`config.mk`:
```
export PLATFORM = ihp-sg13g2
export DESIGN_NAME = bster_cmd_arbiter_flat
export DESIGN_NICKNAME = d
export VERILOG_FILES = /design/src/rtl/bster_cmd_arbiter_if.sv /design/src/rtl/bster_cmd_arbiter.sv /design/src/flat_wrapper.sv
export SDC_FILE = /design/constraint.sdc
export NUM_CORES = 1
export LEC_CHECK = 0
export ABC_AREA = 1
export BUFFER_PORTS_ARGS = -buffer_cell sg13g2_buf_2
export CORE_AREA = 17 17 432 435
export DETAILED_ROUTE_END_ITERATION = 7
export DIE_AREA = 0 0 449 452
export PLACE_DENSITY = 0.35
export SLEW_MARGIN = 15
export SYNTH_ARGS = -nofsm -noshare
export SYNTH_HDL_FRONTEND = slang
export SYNTH_SLANG_ARGS = --single-unit
```
`constraint.sdc`:
```
create_clock -name aclk -period 4.5 [get_ports aclk]
set_clock_uncertainty 0.15 [all_clocks]
set_input_delay 0.675 -clock aclk [delete_from_list [all_inputs] [get_ports aclk]]
set_output_delay 0.675 -clock aclk [all_outputs]
set_load 0.01 [all_outputs]
```
`src/rtl/bster_cmd_arbiter_if.sv`:
```
`default_nettype none
// +--------------------------------------------------------------------------+
// | Module   : bster_cmd_arbiter_if                                          |
// | Brief    : Stream bundle for the bster command arbiter: per-channel      |
// |            command/completion ports, engine-side ports and status.       |
// | Revision : 1.0 - initial release                                         |
// +--------------------------------------------------------------------------+
interface bster_cmd_arbiter_if #(
   parameter int NB_CHANNELS = 4,
   parameter int AXI4S_WIDTH = 128,
   parameter int OUTSTANDING = 8,
   parameter int CH_W        = $clog2(NB_CHANNELS)
);
   localparam int CNT_W = $clog2(OUTSTANDING + 1);

   // client command side
   logic [NB_CHANNELS-1:0]             s_cmd_tvalid;
   logic [NB_CHANNELS-1:0]             s_cmd_tready;
   logic [NB_CHANNELS*AXI4S_WIDTH-1:0] s_cmd_tdata;
   // client completion side
   logic [NB_CHANNELS-1:0]             s_cpl_tvalid;
   logic [NB_CHANNELS-1:0]             s_cpl_tready;
   logic [NB_CHANNELS*AXI4S_WIDTH-1:0] s_cpl_tdata;
   // engine command side
   logic                               m_cmd_tvalid;
   logic                               m_cmd_tready;
   logic [AXI4S_WIDTH-1:0]             m_cmd_tdata;
   logic [CH_W-1:0]                    m_cmd_tid;
   // engine completion side
   logic                               m_cpl_tvalid;
   logic                               m_cpl_tready;
   logic [AXI4S_WIDTH-1:0]             m_cpl_tdata;
   // status
   logic [CNT_W-1:0]                   outstanding;
   logic                               err_unexpected_cpl;

   // arbiter view
   modport slave (
      input  s_cmd_tvalid, s_cmd_tdata, s_cpl_tready,
      input  m_cmd_tready, m_cpl_tvalid, m_cpl_tdata,
      output s_cmd_tready, s_cpl_tvalid, s_cpl_tdata,
      output m_cmd_tvalid, m_cmd_tdata, m_cmd_tid, m_cpl_tready,
      output outstanding, err_unexpected_cpl
   );

   // environment view (clients plus engine)
   modport master (
      output s_cmd_tvalid, s_cmd_tdata, s_cpl_tready,
      output m_cmd_tready, m_cpl_tvalid, m_cpl_tdata,
      input  s_cmd_tready, s_cpl_tvalid, s_cpl_tdata,
      input  m_cmd_tvalid, m_cmd_tdata, m_cmd_tid, m_cpl_tready,
      input  outstanding, err_unexpected_cpl
   );
endinterface
`default_nettype wire

```
`src/rtl/bster_cmd_arbiter.sv`:
```
`default_nettype none
// +--------------------------------------------------------------------------+
// | Module   : bster_cmd_arbiter                                             |
// | Brief    : Round-robin arbiter of NB_CHANNELS command streams into the   |
// |            engine, with an in-order tag FIFO routing completions back.   |
// |            Interface parameters must match the module parameters.        |
// | Revision : 1.0 - initial release                                         |
// +--------------------------------------------------------------------------+
module bster_cmd_arbiter #(
   parameter int NB_CHANNELS = 4,
   parameter int AXI4S_WIDTH = 128,
   parameter int OUTSTANDING = 8,
   parameter int CH_W        = $clog2(NB_CHANNELS)
) (
   input  logic               aclk,
   input  logic               areset,
   bster_cmd_arbiter_if.slave bus
);
   localparam int                AW       = $clog2(OUTSTANDING);
   localparam int                CNT_W    = $clog2(OUTSTANDING + 1);
   localparam logic [CNT_W-1:0]  FULL_CNT = CNT_W'(OUTSTANDING);
   localparam logic [CH_W-1:0]   LAST_CH  = CH_W'(NB_CHANNELS - 1);

   // output register towards the engine
   logic                   cmd_valid;
   logic [AXI4S_WIDTH-1:0] cmd_data;
   logic [CH_W-1:0]        cmd_tid;
   // round-robin pointer
   logic [CH_W-1:0]        rr_ptr;
   // tag FIFO
   logic [CH_W-1:0]        tag_mem [OUTSTANDING];
   logic [AW-1:0]          wr_ptr;
   logic [AW-1:0]          rd_ptr;
   logic [CNT_W-1:0]       count;
   logic                   err_q;

   logic                   hi_found, lo_found;
   logic [CH_W-1:0]        hi_ch, lo_ch, grant_ch;
   logic                   grant;
   logic [AXI4S_WIDTH-1:0] sel_data;
   logic [CH_W-1:0]        head;
   logic                   fifo_empty;
   logic                   head_ready;
   logic                   pop;

   // Round-robin pick: lowest requester at or above the pointer, else lowest overall
   always_comb begin
      hi_found = 1'b0;
      lo_found = 1'b0;
      hi_ch    = '0;
      lo_ch    = '0;
      for (int c = NB_CHANNELS - 1; c >= 0; c--) begin
         if (bus.s_cmd_tvalid[c]) begin
            lo_found = 1'b1;
            lo_ch    = CH_W'(c);
            if (CH_W'(c) >= rr_ptr) begin
               hi_found = 1'b1;
               hi_ch    = CH_W'(c);
            end
         end
      end
      grant_ch = hi_found ? hi_ch : lo_ch;
      // a pop in this cycle does not free a slot, hence the plain count compare
      grant    = !areset && lo_found && (!cmd_valid || bus.m_cmd_tready) && (count < FULL_CNT);
   end

   // Ready to the granted channel only, and select its payload
   always_comb begin
      bus.s_cmd_tready = '0;
      sel_data         = '0;
      for (int c = 0; c < NB_CHANNELS; c++) begin
         if (grant_ch == CH_W'(c)) begin
            bus.s_cmd_tready[c] = grant;
            sel_data            = bus.s_cmd_tdata[c*AXI4S_WIDTH +: AXI4S_WIDTH];
         end
      end
   end

   // Output register: load on grant, drop valid after a handshake with no new grant
   always_ff @(posedge aclk) begin
      if (areset) begin
         cmd_valid <= 1'b0;
         cmd_data  <= '0;
         cmd_tid   <= '0;
      end else if (grant) begin
         cmd_valid <= 1'b1;
         cmd_data  <= sel_data;
         cmd_tid   <= grant_ch;
      end else if (bus.m_cmd_tready) begin
         cmd_valid <= 1'b0;
      end
   end

   // Pointer moves just past the granted channel
   always_ff @(posedge aclk) begin
      if (areset) begin
         rr_ptr <= '0;
      end else if (grant) begin
         rr_ptr <= (grant_ch == LAST_CH) ? '0 : grant_ch + CH_W'(1);
      end
   end

   assign fifo_empty = (count == '0);
   assign head       = tag_mem[rd_ptr];

   // Completion routing to the head tag; an empty FIFO swallows the beat
   always_comb begin
      bus.s_cpl_tvalid = '0;
      head_ready       = 1'b0;
      for (int c = 0; c < NB_CHANNELS; c++) begin
         if (head == CH_W'(c)) begin
            bus.s_cpl_tvalid[c] = bus.m_cpl_tvalid && !fifo_empty;
            head_ready          = bus.s_cpl_tready[c];
         end
      end
      bus.m_cpl_tready = fifo_empty || head_ready;
      pop              = !fifo_empty && bus.m_cpl_tvalid && head_ready;
   end

   assign bus.s_cpl_tdata = {NB_CHANNELS{bus.m_cpl_tdata}};

   // Tag storage; contents need no reset because the pointers define validity
   always_ff @(posedge aclk) begin
      if (grant) begin
         tag_mem[wr_ptr] <= grant_ch;
      end
   end

   // Tag FIFO pointers and occupancy
   always_ff @(posedge aclk) begin
      if (areset) begin
         wr_ptr <= '0;
         rd_ptr <= '0;
         count  <= '0;
      end else begin
         if (grant) wr_ptr <= wr_ptr + AW'(1);
         if (pop)   rd_ptr <= rd_ptr + AW'(1);
         if (grant && !pop)      count <= count + CNT_W'(1);
         else if (!grant && pop) count <= count - CNT_W'(1);
      end
   end

   // One-cycle flag for each completion beat that had no outstanding tag
   always_ff @(posedge aclk) begin
      if (areset) begin
         err_q <= 1'b0;
      end else begin
         err_q <= fifo_empty && bus.m_cpl_tvalid;
      end
   end

   assign bus.m_cmd_tvalid       = cmd_valid;
   assign bus.m_cmd_tdata        = cmd_data;
   assign bus.m_cmd_tid          = cmd_tid;
   assign bus.outstanding        = count;
   assign bus.err_unexpected_cpl = err_q;
endmodule
`default_nettype wire
```
`src/flat_wrapper.sv`:
```
// flat-port wrapper written by rule: the top's interface ports become plain ports
module bster_cmd_arbiter_flat 
#(
   parameter int NB_CHANNELS = 4,
   parameter int AXI4S_WIDTH = 128,
   parameter int OUTSTANDING = 8,
   parameter int CH_W        = $clog2(NB_CHANNELS)
)
  (aclk, areset, bus_s_cmd_tvalid, bus_s_cmd_tdata, bus_s_cpl_tready, bus_m_cmd_tready, bus_m_cpl_tvalid, bus_m_cpl_tdata, bus_s_cmd_tready, bus_s_cpl_tvalid, bus_s_cpl_tdata, bus_m_cmd_tvalid, bus_m_cmd_tdata, bus_m_cmd_tid, bus_m_cpl_tready, bus_outstanding, bus_err_unexpected_cpl);
  bster_cmd_arbiter_if #(.NB_CHANNELS(NB_CHANNELS), .AXI4S_WIDTH(AXI4S_WIDTH), .OUTSTANDING(OUTSTANDING), .CH_W(CH_W)) bus_i ();
  input  logic aclk;
  input  logic areset;
  input wire logic [$bits(bus_i.s_cmd_tvalid)-1:0] bus_s_cmd_tvalid;
  input wire logic [$bits(bus_i.s_cmd_tdata)-1:0] bus_s_cmd_tdata;
  input wire logic [$bits(bus_i.s_cpl_tready)-1:0] bus_s_cpl_tready;
  input wire logic [$bits(bus_i.m_cmd_tready)-1:0] bus_m_cmd_tready;
  input wire logic [$bits(bus_i.m_cpl_tvalid)-1:0] bus_m_cpl_tvalid;
  input wire logic [$bits(bus_i.m_cpl_tdata)-1:0] bus_m_cpl_tdata;
  output wire logic [$bits(bus_i.s_cmd_tready)-1:0] bus_s_cmd_tready;
  output wire logic [$bits(bus_i.s_cpl_tvalid)-1:0] bus_s_cpl_tvalid;
  output wire logic [$bits(bus_i.s_cpl_tdata)-1:0] bus_s_cpl_tdata;
  output wire logic [$bits(bus_i.m_cmd_tvalid)-1:0] bus_m_cmd_tvalid;
  output wire logic [$bits(bus_i.m_cmd_tdata)-1:0] bus_m_cmd_tdata;
  output wire logic [$bits(bus_i.m_cmd_tid)-1:0] bus_m_cmd_tid;
  output wire logic [$bits(bus_i.m_cpl_tready)-1:0] bus_m_cpl_tready;
  output wire logic [$bits(bus_i.outstanding)-1:0] bus_outstanding;
  output wire logic [$bits(bus_i.err_unexpected_cpl)-1:0] bus_err_unexpected_cpl;
  assign bus_i.s_cmd_tvalid = bus_s_cmd_tvalid;
  assign bus_i.s_cmd_tdata = bus_s_cmd_tdata;
  assign bus_i.s_cpl_tready = bus_s_cpl_tready;
  assign bus_i.m_cmd_tready = bus_m_cmd_tready;
  assign bus_i.m_cpl_tvalid = bus_m_cpl_tvalid;
  assign bus_i.m_cpl_tdata = bus_m_cpl_tdata;
  assign bus_s_cmd_tready = bus_i.s_cmd_tready;
  assign bus_s_cpl_tvalid = bus_i.s_cpl_tvalid;
  assign bus_s_cpl_tdata = bus_i.s_cpl_tdata;
  assign bus_m_cmd_tvalid = bus_i.m_cmd_tvalid;
  assign bus_m_cmd_tdata = bus_i.m_cmd_tdata;
  assign bus_m_cmd_tid = bus_i.m_cmd_tid;
  assign bus_m_cpl_tready = bus_i.m_cpl_tready;
  assign bus_outstanding = bus_i.outstanding;
  assign bus_err_unexpected_cpl = bus_i.err_unexpected_cpl;
  bster_cmd_arbiter #(.NB_CHANNELS(NB_CHANNELS), .AXI4S_WIDTH(AXI4S_WIDTH), .OUTSTANDING(OUTSTANDING), .CH_W(CH_W)) u_core (.aclk(aclk), .areset(areset), .bus(bus_i));
endmodule
```
* Word-level counts from Yosys, hierarchy flattened
Memories as Yosys holds them, arrays and structs flattened. A register that Yosys moved wholly into a read port is not among the register bits. Index checks and enable logic that the tools add are counted. Widths: inputs -> output; s select.
Word-level totals: bits in registers 144, RAM bits 16, bits of input ports 652, output and inout port bits 657, logic and storage cells 90, memories kept 1
Memories:
- u_core.tag_mem | words 8, width 2, rd ports 1, clocked after memory_dff 1, write ports 1, line bster_cmd_arbiter.sv:31 | logic [CH_W-1:0] tag_mem [OUTSTANDING];
Operators by class: add/sub/neg operators 5, order comparisons 4, equality and inequality tests 6, muxes and demuxes 46, reduce and logical (&&, ||, !) cells 20
Operators by type and width (count):
- $mux 128 | 4
- $mux 1 | 26
- $mux 2 | 12
- $eq 2x2->1 const B | 4
- $logic_and 1x1->1 | 8
- $mux 4 | 2
- $add 3x1->3 const B | 2
- $mux 3 | 2
- $logic_not 1->1 | 5
- $add 4x1->4 const B | 1
- $eq 2x1->1 const B | 2
- $ge 1x2->1 const A | 2
- $logic_not 2->1 | 2
- $logic_not 4->1 | 1
- $lt 4x4->1 const B | 1
- $reduce_bool 2->1 | 2
- $sub 4x1->4 const B | 1
- $add 2x1->2 const B | 1
- $ge 2x2->1 const A | 1
- $logic_or 1x1->1 | 2

* Depth between registers and ports, before layout
Gate-level depths: netlist (run 1).
depth after elaboration 13, depth in mapped cells 19, mapped depth without buffers 18

* Worst setup path after synthesis (run 1)
Ideal clock, no wire load.
path type input -> output, start in bus_s_cmd_tvalid[2], end out bus_s_cmd_tready[0], arrival 1.363 ns, required time 3.675 ns, path slack 2.312 ns, stages 11, buffers on the path 1, path through inv_2 -> a21oi_2 -> nor2_1 -> inv_2 -> nor2_1 -> a21oi_2 -> inv_2 -> nor2_2 -> inv_1 -> buf_2 -> nor2_1
On the way: longest elaborated chain between the ends 8, elaborated cells between the ends (all ways) 22, classes of those cells mux (18); reduce/logical (4)
Ends and longest elaborated chain:
- start, declared | line flat_wrapper.sv:13 | input wire logic [$bits(bus_i.s_cmd_tvalid)-1:0] bus_s_cmd_tvalid;
- $mux 2 or $mux 1 (tied branches) | line bster_cmd_arbiter.sv:53 | if (bus.s_cmd_tvalid[c]) begin
- $mux 2 or $mux 1 (tied branches) | line bster_cmd_arbiter.sv:56 | if (CH_W'(c) >= rr_ptr) begin
- $mux 2 or $mux 1 (tied branches) | line bster_cmd_arbiter.sv:53
- $mux 2 or $mux 1 (tied branches) | line bster_cmd_arbiter.sv:56
- $mux 2 or $mux 1 (tied branches) | line bster_cmd_arbiter.sv:53
- $mux 2 | line bster_cmd_arbiter.sv:62 | grant_ch = hi_found ? hi_ch : lo_ch;
- $logic_not 2->1 | line bster_cmd_arbiter.sv:72 | if (grant_ch == CH_W'(c)) begin
- $mux 1 (*) | line bster_cmd_arbiter.sv:72
- end, declared | line flat_wrapper.sv:19 | output wire logic [$bits(bus_i.s_cmd_tready)-1:0] bus_s_cmd_tready;
Every way passes the cells marked *; elsewhere a longest branch is shown, timed or not.

* Final worst setup path (run 1)
start in bus_s_cmd_tvalid[2], end out bus_s_cmd_tready[2]
On the way: longest elaborated chain between the ends 8, elaborated cells between the ends (all ways) 22, classes of those cells eq/ne (1); mux (18); reduce/logical (3)
Ends and longest elaborated chain (line):
- $mux 2 or $mux 1 (tied branches) | bster_cmd_arbiter.sv:53
- $mux 2 or $mux 1 (tied branches) | bster_cmd_arbiter.sv:56
- $mux 2 or $mux 1 (tied branches) | bster_cmd_arbiter.sv:53
- $mux 2 or $mux 1 (tied branches) | bster_cmd_arbiter.sv:56
- $mux 2 or $mux 1 (tied branches) | bster_cmd_arbiter.sv:53
- $mux 2 | bster_cmd_arbiter.sv:62
- $eq 2x2->1 | bster_cmd_arbiter.sv:72
- $mux 1 (*) | bster_cmd_arbiter.sv:72
Marks and branches as above.

==> impl_results.md, run 1 <==
- Status: finished, violations left
- Failing checks: max-fanout violations
- H-Tree Depth: 5
- Via/cell ratio: 5.97
- TritonRoute pass-1 iters: 6
- Mapped Cells: 1656
- I/O Pins: 1309
- Tightest Pin Transition: 0.490 ns
- Peak per-stage delay on the critical path: 0.25 ns
- Max-cap check violation count: 0
- CTS tree: built
- Routability congestion estimate from global placement: 0.632
- GRT Overall Usage: 0.0688
- Die width: 449 um
- Largest net degree at the start of global routing: 17
- Post-synth top flop: dfrbpq_1
- CTS Buf Count: 49
- CTS-repair resized insts: 0
- Ys Warns: 1
- Fillcell total: 12.8k
- Final Max Tran Viols: 0
- CP max-delay cell: buf_1
- Critical Path End: bus_s_cmd_tready[2]
- Crit path cell chain: buf_2, inv_2, a21oi_2, nor2_1, inv_2, a21oi_2, nor3_2, buf_1, nand2_1, nor2_1, buf_2
- Crit end category: output pin
- Core area: 0.172 mm^2
- Total wire length: 112000 um
- Ant. Diodes: 0
- Setup TNS: 0 ns
- Worst EP required: 3.67 ns
- Largest cells by area after synthesis: dfrbpq_1 38%, buf_1 20%, a22oi_1 11%
- Worst Path Max Fanout: 8
- Top cells by count, synth: 574 x buf_1, 212 x a22oi_1, 163 x dfrbpq_1
- Sequential area share after synthesis: 0.375
- Initial Util: 0.123
- Via count: 12.3k
- Crit share post-route: 0.609
- Max_slew headroom: 0.805
- CP Depth: 11
- Tap cells: 0
- Fraction of layout cells with a size suffix above 1: 0.380
- Reg2reg end: u_core.bus.m_cmd_tdata[46]$_SDFFE_PP0P_
- Top cell family by delay on the critical path: simple AND/OR/NAND/NOR gates
- Setup crit start kind: input pin
- Power Dens Cells: 240 mW/mm^2
- Root buffer cell: buf_16
- First-pass GRT wire length: 142000 um
- Post-route ant nets: 0
- RSZ-0062 raised after global routing: false
- #FFs+latches synth: 163
- Final-report setup violation count: 0
- Cell with the most instances after synthesis: buf_1
- Post-CTS Hold Buffers: 0
- FF-to-FF Start: u_core.rr_ptr[1]$_SDFFE_PP0P_
- Aggregate global routing overflow: 0
- Post-route DRC: 0
- DP HPWL: 96900 um
- Port buffer count: 668
- Layout Area Growth over Synthesis: 26.7%
- Leak: 9200 nW
- Avg Cell Area, Syn: 12.8 um^2
- Cell area after synthesis: 0.0213 mm^2
- Min cycle time layout: 2.74 ns
- Vias in the first global route: 13.7k
- Area of the multi-input gates: 0.00809 mm^2
- Initial antenna violation count: 3
- Die height: 452 um
- Die ar.: 0.203 mm^2
- Storage cell area: 0.00799 mm^2
- HP Class: register to register
- Setup crit start: bus_s_cmd_tvalid[2]
- WS Path Type: input pin to output pin
- Synth cell types: 29
- Max-fanout violation count: 1
- Initial detailed-routing violation count: 659
- Rows: 110
- Later-pin clock latency in the skew report: 0.34 ns
- Wire per inst: 54.3 um
- FF-to-FF path depth: 13
- Top-area cell type share of the netlist area: 0.375
- Post-CTS Setup Bufs: 0
- Hold Slack: 0.150 ns
- VDD IR max: 3.80 mV
- Biggest area consumer among synthesized cells: dfrbpq_1
- CP bufs+invs: 5
- Hold violation count in the final report: 0
- Crit path arrival time: 1.92 ns
- Fmax: 365 MHz
- R2R Setup Slk: 2.19 ns
- Clock sink count: 163
- Nets: 2718
- Max clock buf depth: 3
- Clk pin slew, worst setup/hold paths: 0.02 ns
==> worst min path at each step <==
stage                                         startpoint                        endpoint  slack [ns]  cells after the start
after floorplan           u_core.tag_mem[2][0]$_DFFE_PP_  u_core.tag_mem[2][0]$_DFFE_PP_        0.12                      2
after global placement    u_core.tag_mem[1][0]$_DFFE_PP_  u_core.tag_mem[1][0]$_DFFE_PP_        0.14                      2
after detailed placement  u_core.tag_mem[2][0]$_DFFE_PP_  u_core.tag_mem[2][0]$_DFFE_PP_        0.14                      2
after CTS                 u_core.tag_mem[2][0]$_DFFE_PP_  u_core.tag_mem[2][0]$_DFFE_PP_        0.15                      2
after global routing      u_core.tag_mem[2][0]$_DFFE_PP_  u_core.tag_mem[2][0]$_DFFE_PP_        0.16                      2
final                     u_core.tag_mem[1][0]$_DFFE_PP_  u_core.tag_mem[1][0]$_DFFE_PP_        0.15                      2
==> cells in the final DEF, fill, tap and decap left out, drive strengths merged <==
master  count
a21o       21
a21oi     142
a221oi     22
a22oi     212
and2      106
buf       865
dfrbpq    163
inv        50
nand2      63
nand3      18
nor2       42
nor2b      32
nor3       11
nor4        6
o21ai     150
tiehi     163
xnor2       1
==> through the flow <==
step	power, mW	area (um^2)	setup WS (ns)	cells	util
floorplan	3.63	22500	2.31	1818	-
global placement	4.31	24700	1.49	2015	0.143
detailed placement	4.31	24700	1.52	2015	0.143
CTS	6.62	27000	1.65	2067	0.156
global route	6.90	27000	1.55	2067	0.156
finish	6.48	27000	1.76	2067	0.156
==> cells by family (layout without fill, tap and decap cells) <==
logic type	after synthesis	in the layout	synth area share
and+or+nand+nor	278	278	0.118
other	1	163	0.000341
DFF	163	163	0.375
buffers and inverters	666	915	0.244
AOI/OAI and AO/OA	547	547	0.261
xor gates and xnor gates	1	1	0.000682
==> final cells by class <==
| class | instances | share of cell area |
|---|---|---|
| clock buffers | 49 | 0.0824 |
| repair buffers | 816 | 0.265 |
| clock inverters | 3 | 0.000606 |
| flip-flops and latches | 163 | 0.296 |
| tie cells | 163 | 0.0439 |
| multi-input cells | 826 | 0.300 |
| inverters | 47 | 0.0116 |
==> sequential cells by signal (all words and copies together) (netlist names), named ones only <==
register,count
u_core.rr_ptr,2
u_core.tag_mem,16
u_core.bus.outstanding,4
u_core.bus.err_unexpected_cpl,1
u_core.bus.m_cmd_tvalid,1
u_core.bus.m_cmd_tid,2
u_core.rd_ptr,3
u_core.wr_ptr,3
u_core.bus.m_cmd_tdata,128
==> routing by layer <==
| layer | GRT usage | vias up | wire length [um] |
|---|---|---|---|
| Metal1 | - | 6004 | - |
| Metal2 | 0.129 | 5819 | 47900 |
| Metal3 | 0.120 | 414 | 53800 |
| Metal4 | 0.0139 | 94 | 5120 |
| Metal5 | 0.0120 | - | 5350 |
==> worst min-delay path, delay by kind of cell (launching register included) <==
family	cells	cell delay [ns]
DFF	1	0.17
AOI/OAI and AO/OA	1	0.06
buffers and inverters	1	0.04
==> power by group <==
group          switching (mW)  total (mW)  internal, mW
Sequential              0.125        2.53          2.40
Combinational            1.03        1.72         0.689
Clock                   0.651        2.24          1.58
Power figures use the tool's default switching activity.
==> inputs of run 2 (changes only) <==
--- a/config.mk
+++ b/config.mk
@@ -5,12 +5,12 @@
 export SDC_FILE = /design/constraint.sdc
 export NUM_CORES = 1
 export LEC_CHECK = 0
-export ABC_AREA = 1
+export ABC_AREA = 0
 export BUFFER_PORTS_ARGS = -buffer_cell sg13g2_buf_2
-export CORE_AREA = 17 17 432 435
+export CORE_AREA = 17 17 426 429
 export DETAILED_ROUTE_END_ITERATION = 7
-export DIE_AREA = 0 0 449 452
-export PLACE_DENSITY = 0.35
+export DIE_AREA = 0 0 443 446
+export PLACE_DENSITY = 0.37
 export SLEW_MARGIN = 15
 export SYNTH_ARGS = -nofsm -noshare
 export SYNTH_HDL_FRONTEND = slang
==> constraint.sdc (replaced) <==
create_clock -name aclk -period 2.3 [get_ports aclk]
set_clock_uncertainty 0.15 [all_clocks]
set_input_delay 0.345 -clock aclk [delete_from_list [all_inputs] [get_ports aclk]]
set_output_delay 0.345 -clock aclk [all_outputs]
set_load 0.01 [all_outputs]
==> impl_results.md, run 2 <==
- Initial antenna violation count: 1 (-2)
- Synth cell types: 34 (+17%)
- Fraction of layout cells with a size suffix above 1: 0.423 (+0.0425)
- Avg Cell Area, Syn: 15.6 um^2 (+21%)
- Peak per-stage delay on the critical path: 0.22 ns (-0.03 ns)
- Comb pwr share: 0.208 (-0.057)
- Core area: 0.167 mm^2 (-3.3%)
- Post-route ant nets: 0 (unchanged)
- Routability congestion estimate from global placement: 0.597 (-5.5%)
- Die width: 443 um (-1.3%)
- I/O Pins: 1309 (unchanged)
- CTS Buf Count: 49 (unchanged)
- Min cycle time layout: 2.10 ns
- Cell area after synthesis: 0.0219 mm^2 (+2.9%)
- Cell with the most instances after synthesis: buf_1
- Aggregate global routing overflow: 0 (unchanged)
- Crit share post-route: 0.912
- Power Dens Cells: 389 mW/mm^2 (+62%)
- Root buffer cell: buf_16
- Rows: 108 (-1.8%)
- Initial Util: 0.131 (+0.00793)
- Layout Area Growth over Synthesis: 29.0%
- Post-route DRC: 0 (unchanged)
- Via count: 10.7k (-13%)
- Clock sink count: 163 (unchanged)
- Tightest Pin Transition: 0.347 ns (-0.143 ns)
- CP max-delay cell: dfrbpq_1
- Status: finished, violations left
- Grt Metal4 use: 0.00798 (-0.00588)
- GR Util Metal3: 0.111 (-0.00889)
- Ys Warns: 1 (unchanged)
- Die ar.: 0.198 mm^2 (-2.6%)
- HP Class: input pin to register
- Setup TNS: 0 ns (unchanged)
- Most frequent cells in the layout: 700 x buf_2, 275 x nand2_1, 163 x dfrbpq_1, 163 x tiehi, 133 x a21oi_1
- Total wire length: 95100 um (-15%)
- Nets: 2489 (-8.4%)
- DP HPWL: 83000 um (-14%)
- Routed wl Metal3: 47800 um (-11%)
- Worst EP required: 1.80 ns (-1.87 ns)
- Later-pin clock latency in the skew report: 0.31 ns (-0.03 ns)
- Setup crit start kind: register
- Via/cell ratio: 5.80 (-2.7%)
- Hold violation count in the final report: 0 (unchanged)
- WL Metal4: 2740 um (-46%)
- First-pass GRT wire length: 125000 um (-12%)
- Fin area: 0.0283 mm^2 (+4.8%)
- Sequential area share after synthesis: 0.365 (-0.0108)
- Final Max Tran Viols: 0 (unchanged)
- Int Pwr: 8.60 mW (+84%)
- Largest cells by area after synthesis: dfrbpq_1 36%, mux4_1 23%, buf_1 19%
- GRT Overall Usage: 0.0601 (-0.00871)
- Clk pin slew, worst setup/hold paths: 0.02 ns (about the same)
- Post-CTS Setup Bufs: 0 (unchanged)
- Ant. Diodes: 0 (unchanged)
- Port buffer count: 668 (unchanged)
- Clock power frac: 0.396 (+0.051)
- Switching portion of total power: 0.217 (-0.0616)
- Vias in the first global route: 12.2k (-11%)
- CTS tree: built
- #FFs+latches synth: 163 (unchanged)
- Top cells by count, synth: 568 x buf_1, 275 x nand2_1, 163 x dfrbpq_1
- Max-cap check violation count: 0 (unchanged)
- Max-fanout violation count: 1 (unchanged)
- H-Tree Depth: 5 (unchanged)
- GRT Max-Usage Layer: Metal2
- RSZ-0062 raised after global routing: false
- Leak: 8810 nW (-4.2%)
- Commonest non-fill, non-tap cell in the layout: buf_2
- WS Path Type: register to output pin
- Failing checks: max-fanout violations
- Crit path cell chain: nand2b_1, a21oi_1, nor3_2, buf_8, buf_2, nand2_1, nor2_1, buf_2
- VDD IR max: 6.03 mV (+59%)
- Initial detailed-routing violation count: 421 (-36%)
- Fmax: 477 MHz
- Placement-stage cell area: 0.0260 mm^2 (+5.1%)
- Metal2 WL: 43100 um (-10%)
- Max_slew headroom: 0.862 (+0.0569)
- Wire per inst: 51.8 um (-4.6%)
- Crit-path most repeated cell: buf_2
- GR Layer Usage Metal2: 0.118 (-0.0117)
- Crit end category: output pin
- Final-report setup violation count: 0 (unchanged)
- Top-area cell type share of the netlist area: 0.365 (-0.0108)
- Biggest area consumer among synthesized cells: dfrbpq_1
- TritonRoute pass-1 iters: 4 (-2)
- Post-synth top flop: dfrbpq_1
- Crit path arrival time: 1.60 ns (-0.32 ns)
- Seq pwr share: 0.397 (+0.007)
- Max reg flops: 128 (unchanged)
- Tap cells: 0 (unchanged)
- Mapped Cells: 1407 (-15%)
- Die height: 446 um (-1.3%)
- Max clock buf depth: 3 (unchanged)
- Largest net degree at the start of global routing: 17 (unchanged)
- Sw power: 2.38 mW (+32%)
- Worst Path Max Fanout: 8 (unchanged)
run 2: cell families after synthesis:
logic type             share of synthesized area
AND/OR/NAND/NOR                            0.116
XOR/XNOR                                 0.00597
other                                   0.000331
buffers and inverters                      0.208
flip-flops                                 0.365
multiplexers                               0.243
AO/OA/AOI/OAI                             0.0620
run 2: area by class of cell:
cell class	count	area, um^2
fillers	12109	139000
inverters	6	32.7
tie cells	163	1180
clock inverters	3	16.3
repair buffers	813	7450
multi-input cells	641	9370
clock buffers	49	2220
flip-flops and latches	163	7990
run 2: what timing repair did:
item                                   4_1_cts  5_1_grt
hold buffers                                 1        0
setup endpoints to repair                    2        0
endpoints found under the hold margin        1        0
resized for setup                            1        0
run 2: worst paths after layout:
check	from	end	slack, ns	cells after the start
min reg2reg	u_core.tag_mem[4][1]$_DFFE_PP_	u_core.tag_mem[4][1]$_DFFE_PP_	0.14	2
max reg2reg	u_core.rr_ptr[1]$_SDFFE_PP0P_	u_core.bus.m_cmd_tdata[89]$_SDFFE_PP0P_	0.45	10
max	u_core.rr_ptr[1]$_SDFFE_PP0P_	bus_s_cmd_tready[1]	0.20	8
min	areset	u_core.bus.m_cmd_tid[0]$_SDFFE_PP0P_	0.1	2
run 2: critical path: cells and delay by family, from the launching register on:
family / cells / cell delay, ns
buffers and inverters: 3 / 0.41
flip-flops: 1 / 0.22
AND/OR/NAND/NOR: 4 / 0.56
AO/OA/AOI/OAI: 1 / 0.09
run 2: per-layer routing:
metal / vias to the layer above / share of wire
Metal1: 5225 / -
Metal4: 36 / 0.029
Metal2: 5152 / 0.45
Metal3: 255 / 0.50
Metal5: - / 0.016
run 2: through the flow:
| step | instances | power (mW) | setup WS [ns] | hold slack [ns] | utilization |
|---|---|---|---|---|---|
| floorplan | 1569 | 5.98 | 0.668 | 0.112 | - |
| global placement | 1785 | 6.70 | 0.253 | 0.126 | 0.156 |
| detailed placement | 1785 | 6.72 | 0.203 | 0.128 | 0.156 |
| CTS | 1838 | 11.2 | 0.0990 | 0.0279 | 0.169 |
| global route | 1838 | 11.5 | 0.0134 | 0.0439 | 0.169 |
| finish | 1838 | 11.0 | 0.202 | 0.0974 | 0.169 |
run 2: power groups by stage:
stage / combinational, mW / sequential (mW) / clock (mW)
after floorplan: 1.59 / 4.39 / 0
after global placement: 2.32 / 4.38 / 0
after detailed placement: 2.32 / 4.39 / 0
after CTS: 2.33 / 4.37 / 4.50
after global routing: 2.49 / 4.39 / 4.64
final: 2.28 / 4.36 / 4.35
==> inputs of run 3 (changes only) <==
--- a/config.mk
+++ b/config.mk
@@ -6,7 +6,7 @@
 export NUM_CORES = 1
 export LEC_CHECK = 0
 export ABC_AREA = 0
-export BUFFER_PORTS_ARGS = -buffer_cell sg13g2_buf_2
+export BUFFER_PORTS_ARGS = -buffer_cell sg13g2_buf_4
 export CORE_AREA = 17 17 426 429
 export DETAILED_ROUTE_END_ITERATION = 7
 export DIE_AREA = 0 0 443 446
==> impl_results.md, run 3 (synthesized netlist as in run 2, its figures left out) <==
- Via/cell ratio: 5.78 (-0.34%)
- Total wire length: 99400 um (+4.5%)
- Nets: 2492 (+0.12%)
- Switching portion of total power: 0.212 (-0.00491)
- H-Tree Depth: 5 (unchanged)
- Via count: 10.7k (-0.12%)
- Later-pin clock latency in the skew report: 0.32 ns (about the same)
- Clk pin slew, worst setup/hold paths: 0.02 ns (about the same)
- Worst EP required: 1.80 ns (about the same)
- Die ar.: 0.198 mm^2 (unchanged)
- CTS tree: built
- Worst Path Max Fanout: 8 (unchanged)
- Max reg flops: 128 (unchanged)
- Wire per inst: 54.0 um (+4.3%)
- Min cycle time layout: 2.06 ns (-0.0359 ns)
- TritonRoute pass-1 iters: 5 (+1)
- Post-route ant nets: 0 (unchanged)
- Hold violation count in the final report: 0 (unchanged)
- Final-report setup violation count: 0 (unchanged)
- Sw power: 2.39 mW (+0.47%)
- Int Pwr: 8.90 mW (+3.5%)
- DP HPWL: 87500 um (+5.5%)
- First-pass GRT wire length: 130000 um (+4.2%)
- GRT Overall Usage: 0.0630 (+0.00292)
- Commonest non-fill, non-tap cell in the layout: buf_4
- Setup TNS: 0 ns (unchanged)
- Fmax: 485 MHz (+1.7%)
- VDD IR max: 7.88 mV (+31%)
- HP Class: register to register
- I/O Pins: 1309 (unchanged)
- Initial antenna violation count: 1 (unchanged)
- Die width: 443 um (unchanged)
- RSZ-0062 raised after global routing: false
- Setup crit start kind: register
- Max-fanout violation count: 2 (+1)
- WL Metal4: 2500 um (-9.0%)
- Status: finished, violations left
- Tightest Pin Transition: 0.392 ns (+0.0450 ns)
- Most frequent cells in the layout: 678 x buf_4, 275 x nand2_1, 163 x tiehi
- Power Dens Cells: 354 mW/mm^2 (-9.1%)
- Crit path arrival time: 1.57 ns (-0.03 ns)
- Die height: 446 um (unchanged)
- Metal2 WL: 45400 um (+5.3%)
- Vias in the first global route: 12.5k (+2.1%)
- Tap cells: 0 (unchanged)
- Max_slew headroom: 0.844 (-0.0179)
- Total power draw: 11.3 mW (+2.8%)
- Largest net degree at the start of global routing: 17 (unchanged)
- Seq pwr share: 0.387 (-0.010)
- Crit share post-route: 0.897 (-0.0156)
- Routed wl Metal3: 50200 um (+4.9%)
- Max layer used: Metal5
- Layout Area Growth over Synthesis: 45.9%
- Initial detailed-routing violation count: 335 (-20%)
- Clock sink count: 163 (unchanged)
- Clock power frac: 0.383 (-0.013)
- Aggregate global routing overflow: 0 (unchanged)
- Routability congestion estimate from global placement: 0.580 (-2.9%)
- CTS Buf Count: 49 (unchanged)
- Comb pwr share: 0.230 (+0.022)
- Rows: 108 (unchanged)
- Root buffer cell: buf_16
- Port buffer count: 668 (unchanged)
- Final Max Tran Viols: 0 (unchanged)
- WS Path Type: register to output pin
- Max clock buf depth: 3 (unchanged)
- Hold Slack: 0.133 ns (+0.0358 ns)
- Crit end category: output pin
- Fraction of layout cells with a size suffix above 1: 0.422 (-0.00123)
- Max-cap check violation count: 0 (unchanged)
- Failing checks: max-fanout violations
- Leak: 8670 nW (-1.6%)
- Initial Util: 0.131 (unchanged)
- Core area: 0.167 mm^2 (unchanged)
- Post-route DRC: 0 (unchanged)
## run 3: final cells by class
cell class	instances	area [um^2]
multi-input combinational	641	9360
sequential	163	7990
inverter	6	32.7
clock buffer	49	2220
antenna	1	5.44
timing repair buffer	816	11200
clock inverter	3	16.3
fill	11888	135000
tie	163	1180
## run 3: worst max-delay path, cell delays in order (launching register included)
cell and delay, ns:
dfrbpq_1 0.23, nand2b_1 0.10, a21oi_1 0.09, nor3_1 0.23
buf_2 0.22, buf_2 0.21, nor3_1 0.08, buf_4 0.10
## run 3: worst paths after layout
kind / endpoint / startpoint / cells after the start / slack [ns]
max: bus_s_cmd_tready[2] / u_core.rr_ptr[1]$_SDFFE_PP0P_ / 7 / 0.24
min: u_core.tag_mem[7][1]$_DFFE_PP_ / u_core.tag_mem[7][1]$_DFFE_PP_ / 2 / 0.13
max reg2reg: u_core.bus.m_cmd_tdata[108]$_SDFFE_PP0P_ / u_core.rr_ptr[1]$_SDFFE_PP0P_ / 10 / 0.25
min reg2reg: u_core.tag_mem[7][1]$_DFFE_PP_ / u_core.tag_mem[7][1]$_DFFE_PP_ / 2 / 0.13
## run 3: power by group through the flow
stage | registers [mW] | clock network (mW) | logic [mW]
3_5_place_dp | 4.40 | 0 | 2.66
6_report | 4.37 | 4.33 | 2.60
4_1_cts | 4.38 | 4.47 | 2.67
3_3_place_gp | 4.40 | 0 | 2.66
2_1_floorplan | 4.39 | 0 | 1.59
5_1_grt | 4.40 | 4.62 | 2.83
## run 3: routing by layer
layer | GRT usage | vias to the layer above
Metal2 | 0.124 | 5151
Metal3 | 0.118 | 226
Metal5 | 0.00325 | -
Metal4 | 0.00760 | 35
Metal1 | - | 5243
## run 3: metrics by stage
stage	std cells	utilization	instance area [um^2]	setup slack, ns
floorplan	1569	-	23100	0.668
global placement	1786	0.178	29700	0.0693
detailed placement	1786	0.178	29700	0.146
CTS	1839	0.191	31900	0.0358
global route	1841	0.192	32000	0.0167
finish	1842	0.192	32000	0.238
## run 3: repair_timing
action,in CTS,in global routing
gates resized for setup,0,2
setup buffers,0,2
endpoints found under the hold margin,1,0
hold buffers,1,0
endpoints found under the setup margin,0,3
